<file path="src/rtl/haar_cascade_scheduler.sv">
// rtl/haar_cascade_scheduler.sv - Haar cascade stage sequencer with saturating leaf accumulator.
// Optional stall watchdog compiled in with HAAR_SCHED_WATCHDOG_EN.
module haar_cascade_scheduler #(
    parameter int NUM_STAGES      = 25,
    parameter int DATA_WIDTH_16   = 16,
    parameter int ACC_WIDTH       = 20,
    parameter int STAGE_IDX_WIDTH = 5,
    parameter int WDT_LIMIT       = 1023
) (
    input  logic                       clk,
    input  logic                       reset,
    input  logic                       i_start,
    input  logic                       i_abort,
    input  logic                       i_tree_valid,
    input  logic [DATA_WIDTH_16-1:0]   i_tree_value,
    input  logic                       i_thr_valid,
    input  logic [DATA_WIDTH_16-1:0]   i_thr_value,
    output logic [NUM_STAGES-1:0]      o_stage_en,
    output logic [STAGE_IDX_WIDTH-1:0] o_stage_idx,
    output logic                       o_busy,
    output logic                       o_done,
    output logic                       o_face,
    output logic                       o_error
);
    typedef enum logic [1:0] {S_IDLE, S_RUN, S_CHECK, S_DONE} state_e;

    localparam logic [ACC_WIDTH-1:0]       ACC_MAX    = {1'b0, {(ACC_WIDTH-1){1'b1}}};
    localparam logic [ACC_WIDTH-1:0]       ACC_MIN    = {1'b1, {(ACC_WIDTH-1){1'b0}}};
    localparam logic [STAGE_IDX_WIDTH-1:0] LAST_STAGE = STAGE_IDX_WIDTH'(NUM_STAGES - 1);
    localparam logic [NUM_STAGES-1:0]      EN_ONE     = NUM_STAGES'(1);

    state_e                       state_q, state_d;
    logic [STAGE_IDX_WIDTH-1:0]   stage_q, stage_d;
    logic [ACC_WIDTH-1:0]         acc_q, acc_d;
    logic [DATA_WIDTH_16-1:0]     thr_q, thr_d;
    logic                         face_q, face_d;
    logic [NUM_STAGES-1:0]        stage_en_q, stage_en_d;
    logic                         busy_q, done_q;

    logic [ACC_WIDTH:0]           sum;
    logic [ACC_WIDTH-1:0]         acc_add;
    logic [ACC_WIDTH-1:0]         thr_ext;
    logic                         pass;

`ifdef HAAR_SCHED_WATCHDOG_EN
    localparam int WDT_W = $clog2(WDT_LIMIT + 1);
    logic [WDT_W-1:0] wdt_q, wdt_d;
    logic             error_q, error_d;
`endif

    // One guard bit above the accumulator exposes overflow for saturation.
    always_comb begin
        sum     = {acc_q[ACC_WIDTH-1], acc_q} + (ACC_WIDTH+1)'($signed(i_tree_value));
        acc_add = sum[ACC_WIDTH-1:0];
        if (sum[ACC_WIDTH] != sum[ACC_WIDTH-1]) begin
            acc_add = sum[ACC_WIDTH] ? ACC_MIN : ACC_MAX;
        end
        thr_ext = ACC_WIDTH'($signed(thr_q));
        pass    = $signed(acc_q) >= $signed(thr_ext);
    end

    always_comb begin
        state_d = state_q;
        stage_d = stage_q;
        acc_d   = acc_q;
        thr_d   = thr_q;
        face_d  = face_q;
`ifdef HAAR_SCHED_WATCHDOG_EN
        error_d = error_q;
        wdt_d   = '0;
`endif
        case (state_q)
            S_IDLE: begin
                if (i_start) begin
                    state_d = S_RUN;
                    stage_d = '0;
                    acc_d   = '0;
                    face_d  = 1'b0;
`ifdef HAAR_SCHED_WATCHDOG_EN
                    error_d = 1'b0;
`endif
                end
            end
            S_RUN: begin
                if (i_tree_valid) begin
                    acc_d = acc_add;
                end
                if (i_thr_valid) begin
                    thr_d   = i_thr_value;
                    state_d = S_CHECK;
                end
`ifdef HAAR_SCHED_WATCHDOG_EN
                else if (!i_tree_valid) begin
                    if (wdt_q == WDT_W'(WDT_LIMIT)) begin
                        state_d = S_DONE;
                        face_d  = 1'b0;
                        error_d = 1'b1;
                    end else begin
                        wdt_d = wdt_q + 1'b1;
                    end
                end
`endif
            end
            S_CHECK: begin
                if (pass && stage_q != LAST_STAGE) begin
                    stage_d = stage_q + 1'b1;
                    acc_d   = '0;
                    state_d = S_RUN;
                end else begin
                    face_d  = pass;
                    state_d = S_DONE;
                end
            end
            S_DONE: begin
                state_d = S_IDLE;
            end
            default: begin
                state_d = S_IDLE;
            end
        endcase

        if (i_abort && state_q != S_IDLE) begin
            state_d = S_IDLE;
            stage_d = stage_q;
            acc_d   = '0;
            face_d  = face_q;
`ifdef HAAR_SCHED_WATCHDOG_EN
            error_d = error_q;
`endif
        end

        // Enables follow the next state so CHECK drops them for a full cycle.
        stage_en_d = (state_d == S_RUN) ? (EN_ONE << stage_d) : '0;
    end

    always_ff @(posedge clk or negedge reset) begin
        if (!reset) begin
            state_q    <= S_IDLE;
            stage_q    <= '0;
            acc_q      <= '0;
            thr_q      <= '0;
            face_q     <= 1'b0;
            stage_en_q <= '0;
            busy_q     <= 1'b0;
            done_q     <= 1'b0;
        end else begin
            state_q    <= state_d;
            stage_q    <= stage_d;
            acc_q      <= acc_d;
            thr_q      <= thr_d;
            face_q     <= face_d;
            stage_en_q <= stage_en_d;
            busy_q     <= (state_d != S_IDLE);
            done_q     <= (state_d == S_DONE);
        end
    end

`ifdef HAAR_SCHED_WATCHDOG_EN
    always_ff @(posedge clk or negedge reset) begin
        if (!reset) begin
            wdt_q   <= '0;
            error_q <= 1'b0;
        end else begin
            wdt_q   <= wdt_d;
            error_q <= error_d;
        end
    end
    assign o_error = error_q;
`else
    assign o_error = 1'b0;
`endif

    assign o_stage_en  = stage_en_q;
    assign o_stage_idx = stage_q;
    assign o_busy      = busy_q;
    assign o_done      = done_q;
    assign o_face      = face_q;
endmodule

</file>
<file path="config.mk">
export PLATFORM = ihp-sg13g2
export DESIGN_NAME = haar_cascade_scheduler
export DESIGN_NICKNAME = d
export VERILOG_FILES = /design/src/rtl/haar_cascade_scheduler.sv
export SDC_FILE = /design/constraint.sdc
export NUM_CORES = 1
export LEC_CHECK = 0
export BUFFER_PORTS_ARGS = -buffer_cell sg13g2_buf_4
export CAP_MARGIN = 20
export CORE_ASPECT_RATIO = 0.5
export CORE_MARGIN = 20
export CORE_UTILIZATION = 46
export DETAILED_ROUTE_END_ITERATION = 8
export PLACE_DENSITY_LB_ADDON = 0.3
export SKIP_LAST_GASP = 1
export SLEW_MARGIN = 20
export SYNTH_ARGS = -nofsm -noshare
export SYNTH_HDL_FRONTEND = slang
export SYNTH_SLANG_ARGS = --single-unit
</file>
<file path="constraint.sdc">
create_clock -name clk -period 2.7 [get_ports clk]
set_input_delay 0.135 -clock clk [delete_from_list [all_inputs] [get_ports clk]]
set_output_delay 0.135 -clock clk [all_outputs]
set_load 0.005 [all_outputs]
</file>
==> results of run 1 <==
[synthesized netlist by cell type]
master	n	area (um2)
xnor2_1	18	261
buf_16	1	45.4
buf_2	13	118
nor2_2	7	76.2
and4_1	1	14.5
o21ai_1	50	454
mux2_1	20	363
or4_1	3	43.5
inv_2	2	14.5
nand3_1	21	191
nor3_1	11	99.8
tielo	1	7.26
and3_1	5	63.5
buf_1	16	116
inv_4	1	10.9
inv_1	41	223
buf_4	6	87.1
a21o_1	11	140
or2_2	1	10.9
or2_1	8	72.6
nand4_1	11	120
a21oi_2	2	29.0
nor2b_2	1	12.7
nor2b_1	6	54.4
nor2_1	38	276
xor2_1	9	131
nor4_1	2	21.8
nand3b_1	7	88.9
and2_1	14	127
nor3_2	2	32.7
nand2b_2	3	43.5
buf_8	11	259
or3_1	5	63.5
nand2_1	50	363
a21oi_1	33	299
nor4_2	4	87.1
dfrbpq_1	71	3480
nand2b_1	14	127
and3_2	1	12.7
a221oi_1	12	174
or4_2	1	16.3
a22oi_1	13	141
[cell type report]
cell class,count,area (um2),area share (%)
Clock inverter,9,49.0,0.497
Tie cell,1,7.26,0.0737
Inverter,44,249,2.52
Timing Repair Buffer,109,1310,13.3
Clock buffer,17,749,7.60
Multi-Input combinational cell,384,4010,40.7
Sequential cell,71,3480,35.3
[where the power goes]
part | switching [W] | internal, W
clock network | 0.000376 | 0.000895
registers | 0.000117 | 0.00168
logic | 0.000420 | 0.000354
total | 0.000914 | 0.00293
[final timing paths]
kind	end	startpoint	slack, ns	cells after the start
min in group asynchronous	o_stage_en[14]$_DFF_PN0_	reset	0.05	1
hold reg to reg	o_face$_DFFE_PN0P_	o_face$_DFFE_PN0P_	0.29	2
hold / removal	thr_q[3]$_DFFE_PN0P_	i_thr_value[3]	0.03	2
setup reg to reg	o_stage_en[2]$_DFF_PN0_	acc_q[9]$_DFFE_PN0P_	0.45	10
max in group asynchronous	thr_q[4]$_DFFE_PN0P_	reset	1.93	4
setup / recovery	o_stage_en[2]$_DFF_PN0_	acc_q[9]$_DFFE_PN0P_	0.45	10
[worst register-to-register path: cells and delay by family, from the launching register on]
family / cells / stage delay, ns
muxes: 1 / 0.24
AOI/OAI and AO/OA: 3 / 0.65
buffers and inverters: 1 / 0.04
and+or+nand+nor: 5 / 0.93
DFF: 1 / 0.25
[through the flow]
step	std cells	util, %	instance area, um2	hold WS (ns)
floorplan	547	-	8370	0.194
global placement	608	52.3	9040	0.279
detailed placement	608	52.3	9040	0.278
CTS	635	57.0	9850	0.00979
global route	635	57.0	9850	0.00617
finish	635	57.0	9850	0.0295
[flip-flops by register name (all words and copies together), names as in the netlist]
signal / flops
state_q: 2
acc_q: 20
o_done: 1
o_stage_idx: 5
thr_q: 16
o_stage_en: 25
o_busy: 1
o_face: 1
[cells by family (layout without fill, tap and decap cells)]
| kind of cell | Yosys count | after routing | synth area share [%] |
|---|---|---|---|
| simple gates | 216 | 216 | 24.1 |
| compound gates | 121 | 121 | 14.8 |
| buf+inv | 91 | 179 | 10.4 |
| flops | 71 | 71 | 41.6 |
| xor+xnor | 27 | 27 | 4.68 |
| mux | 20 | 20 | 4.34 |
| other cells | 1 | 1 | 0.0867 |
[per-layer routing]
layer / vias up / track usage, % / part of all wire, %
Metal1: 2078 / - / -
Metal3: 62 / 12.2 / 48
Metal5: - / 0 / 0
Metal2: 1790 / 17.4 / 50
Metal4: 0 / 0 / 1.9
[repair_timing]
action / in CTS / in global routing
setup buffers: 0 / 0
endpoints found under the hold margin: 1 / 0
hold buffers: 1 / 0
==> flow_metrics.py, run 1 <==
metrics = {
    "outcome": {
        "outcome": "finished with violations",
        "failed_checks": "fanout limit",
    },
    "grt": {
        "grt_usage_pct": 7.22,
        "grt_overflow_total": 0,
        "grt_max_degree": 17,
        "grt_antenna_before_repair": 0,
        "grt_pass1_vias": 4119,
        "grt_pass1_wl_um": 26000,
    },
    "final_layout": {
        "layout.nets": 666,
        "final_cell_mix": "dfrbpq_1, buf_4, inv_1, o21ai_1, nand2_1",
        "n_fill_cell": 931,
        "drive_gt1_share_pct": 18.0,
        "synthToLayoutAreaGrowth_pct": 17.7,
        "layout_commonest_cell": "dfrbpq_1",
        "antenna_cells": 0,
    },
    "placement": {
        "dp_hpwl_um": 12900,
        "place_ws_ns": 0.459,
        "gp_congestion": 0.516,
        "port_buffers": 70,
    },
    "worst_setup_path": {
        "crit_type": "reg2reg",
        "critPathRequiredTime_ns": 2.86,
        "end_kind": "register",
        "path_delay_family": "simple AND/OR/NAND/NOR gates",
        "critPathMaxFanout": 8,
        "slowest_delay_ns": 0.37,
        "worst-path-buf-inv": 1,
        "start_kind": "register",
        "crit_chain": "nand2b_2 -> nand4_1 -> nor4_2 -> o21ai_1 -> a221oi_1 -> mux2_1 -> a21oi_2 -> inv_4 -> or4_1 -> nor3_2",
        "crit_path_top_delay_cell": "or4_1",
        "arrival_ns": 2.41,
    },
    "clock_tree": {
        "cts_tree": "built",
        "cts-root-buf": "buf_8",
        "clk_path_buf_depth": 2,
        "cts_inserted_buffers": 17,
        "cts.clk_slew.worst_paths_ns": 0.03,
        "cts-resized-gates": 0,
        "clk-insertion-delay-late_ns": 0.30,
        "htree_levels": 4,
        "cts_num_sinks": 71,
    },
    "timing": {
        "setup_viol": 0,
        "fanout_violations": 1,
        "hold_violations": 0,
        "finalCriticalPeriod_ns": 2.25,
        "skew_ns": 0.00560,
        "fmax_mhz": 444,
        "tightestPinTransition_ns": 0.395,
        "rsz0062_at_grt": "false",
        "layout_setup_ws_ns": 0.448,
        "final.setup.tns_ns": 0,
        "fin_crit_sh_pct": 83.4,
        "final-max-slew-violation-count": 0,
        "maxSlewHeadroom_pct": 84.3,
    },
    "die": {
        "die_y_um": 135,
        "rows": 24,
        "ios": 72,
        "start_util_pct": 48.4,
        "core-area_mm2": 0.0173,
        "dieWidth_um": 231,
        "dieArea_mm2": 0.0312,
        "nWellTaps": 0,
    },
    "synth": {
        "synth_fp_nets": 585,
        "ys_warn_count": 1,
        "syn_avg_cell_area_um2": 15.3,
        "syn_area_mm2": 0.00837,
        "synth-seq-area-share_pct": 41.6,
        "synth-seq-cells": 71,
        "ys_types": 42,
        "netlist_instances": 547,
    },
    "run": {
        "maxCapViolCount": 0,
    },
    "detailed_routing": {
        "wl_metal3_um": 7730,
        "drtAntennaViolNets": 0,
        "routed_wl_um": 16200,
        "vias": 3930,
        "route.metal4.wl_um": 310,
        "dr.pass1.iters": 4,
        "drc_errors": 0,
        "wl_per_cell_um": 25.5,
        "wl_metal2_um": 8170,
        "vias_per_cell": 6.19,
        "drt_iter0_drc": 211,
    },
    "power_and_ir_drop": {
        "power_density_mw_per_mm2": 390,
        "leakage_nw": 536,
        "p_total_w": 0.00385,
        "ir_drop_mv": 6.65,
    },
    "hold_path": {
        "hold_path.class": "in2reg",
    },
}
Note: power is estimated with default switching activity, not from simulation.
==> run 2: changes to the inputs <==
Clock period 2.7 ns to 2.2 ns, I/O delays scaled along.
==> run 2 against run 1 <==
  * The flow still finishes with violations (fanout limit)
  * Die area stayed put
  * Critical endpoint unchanged
  * Maximum frequency increased by 8.0%
  * Global-route usage is 0.30 points higher
  * Worst hold slack got worse by 0.0087 ns
  * Wire length grew 6.2%
  * Largest power group unchanged
  * Clock power increased by 23%
  * Final area increased by 3.2%
  * Sequential power rose by 22%
==> flow_metrics.py, run 2 (synthesis results as in run 1) <==
metrics = {
    "worst_setup_path": {
        "crit_type": "reg2reg",
        "path_delay_family": "simple AND/OR/NAND/NOR gates",
        "arrival_ns": 2.25,
        "start_kind": "register",
        "slowest_delay_ns": 0.35,
        "crit_path_top_delay_cell": "or4_2",
        "critPathMaxFanout": 8,
        "crit_chain": "nand2b_1 -> nand4_1 -> nor4_2 -> o21ai_1 -> a221oi_1 -> buf_2 -> mux2_1 -> a21oi_2 -> inv_4 -> or4_2 -> nor3_2",
        "end_kind": "register",
        "worst-path-buf-inv": 2,
        "critPathRequiredTime_ns": 2.36,
    },
    "clock_tree": {
        "cts_num_sinks": 71,
        "cts-root-buf": "buf_8",
        "clk_path_buf_depth": 2,
        "cts_tree": "built",
        "cts_inserted_buffers": 17,
        "cts.clk_slew.worst_paths_ns": 0.03,
        "clk-insertion-delay-late_ns": 0.29,
        "htree_levels": 4,
    },
    "final_layout": {
        "layout.nets": 692,
        "fin_cells": 661,
        "layout_commonest_cell": "dfrbpq_1",
        "final_cell_mix": "dfrbpq_1, buf_4, inv_1, o21ai_1, nand2_1",
        "synthToLayoutAreaGrowth_pct": 21.5,
        "drive_gt1_share_pct": 18.2,
        "stdcell_area_mm2": 0.0102,
        "fin_util_pct": 58.8,
        "antenna_cells": 0,
        "largest_reg_flops": 25,
    },
    "timing": {
        "holdWs_ns": 0.0208,
        "final-max-slew-violation-count": 0,
        "hold_violations": 0,
        "skew_ns": 0.00371,
        "maxSlewHeadroom_pct": 85.8,
        "fanout_violations": 1,
        "fin_crit_sh_pct": 94.8,
        "setup_viol": 0,
        "fmax_mhz": 480,
        "layout_setup_ws_ns": 0.115,
        "tightestPinTransition_ns": 0.357,
        "finalCriticalPeriod_ns": 2.09,
    },
    "detailed_routing": {
        "wl_metal3_um": 7930,
        "drc_errors": 0,
        "drt_iter0_drc": 167,
        "vias": 4078,
        "dr.pass1.iters": 4,
        "wl_metal2_um": 8980,
        "route.top_layer_used": "Metal4",
        "vias_per_cell": 6.17,
        "routed_wl_um": 17200,
        "drtAntennaViolNets": 0,
        "route.metal4.wl_um": 290,
        "wl_per_cell_um": 26.0,
    },
    "die": {
        "core-area_mm2": 0.0173,
        "dieArea_mm2": 0.0312,
        "die_y_um": 135,
        "rows": 24,
        "ios": 72,
        "start_util_pct": 48.4,
        "dieWidth_um": 231,
        "nWellTaps": 0,
    },
    "placement": {
        "placed_area_mm2": 0.00911,
        "dp.cells": 617,
        "port_buffers": 70,
        "place_ws_ns": 0.0875,
        "gp_congestion": 0.522,
        "dp_hpwl_um": 13300,
    },
    "grt": {
        "grt_usage_pct": 7.52,
        "grt_pass1_wl_um": 27100,
        "grt_antenna_before_repair": 0,
        "grt_pass1_vias": 4169,
        "grt_overflow_total": 0,
        "grt_max_degree": 17,
    },
    "power_and_ir_drop": {
        "leakage_nw": 519,
        "ir_drop_mv": 7.43,
        "power_density_mw_per_mm2": 468,
    },
    "outcome": {
        "outcome": "finished with violations",
        "failed_checks": "fanout limit",
    },
    "hold_path": {
        "hold_path.class": "in2reg",
    },
    "run": {
        "maxCapViolCount": 0,
    },
}
## run 2: changes by cell type in the layout (fill, tap and decap cells not counted), sizes merged
cell / delta
dlygate4sd3: +13
buf: +13
## run 2: worst register-to-register path: cells and delay by family (launching register included)
| kind | cells | stage delay [ns] |
|---|---|---|
| simple gates | 5 | 0.88 |
| compound gates | 3 | 0.49 |
| flops | 1 | 0.24 |
| buf+inv | 2 | 0.18 |
| mux | 1 | 0.17 |
## run 2: routing by layer
layer	vias to the layer above	track usage (%)
Metal1	2129	-
Metal2	1894	18.7
Metal4	0	0
Metal5	-	0
Metal3	55	12.2
## run 2: metrics by stage
step,total power [W],setup TNS [ns]
after floorplan,0.00297,0
after global placement,0.00315,0
after detailed placement,0.00316,0
after CTS,0.00475,0
after global routing,0.00495,-0.0344
final,0.00476,0
## run 2: cell type report
type / instances / area (um2)
sequential: 71 / 3480
inverter: 44 / 249
tie: 1 / 7.26
clock inverter: 9 / 49.0
fill: 912 / 7120
clock buffer: 17 / 749
timing repair buffer: 135 / 1630
multi-input combinational: 384 / 4010
## run 2: worst paths after layout
check | cells past startpoint | start | endpoint | slack, ns
setup / recovery | 11 | acc_q[7]$_DFFE_PN0P_ | o_stage_en[2]$_DFF_PN0_ | 0.11
hold / removal | 2 | i_thr_value[15] | thr_q[15]$_DFFE_PN0P_ | 0.02
setup reg to reg | 11 | acc_q[7]$_DFFE_PN0P_ | o_stage_en[2]$_DFF_PN0_ | 0.11
hold reg to reg | 2 | o_face$_DFFE_PN0P_ | o_face$_DFFE_PN0P_ | 0.29
max in group asynchronous | 3 | reset | thr_q[4]$_DFFE_PN0P_ | 1.61
min in group asynchronous | 1 | reset | acc_q[17]$_DFFE_PN0P_ | 0.03
## run 2: what timing repair did
| action | CTS | global route |
|---|---|---|
| gates resized for setup | 0 | 1 |
| hold buffers | 14 | 0 |
| endpoints found under the hold margin | 14 | 0 |
| setup buffers | 0 | 4 |
| endpoints found under the setup margin | 0 | 10 |
## run 2: where the power goes
group | internal, W | switching, W
Clock | 0.00110 | 0.000456
Combinational | 0.000466 | 0.000535
Sequential | 0.00206 | 0.000139
Total | 0.00363 | 0.00113
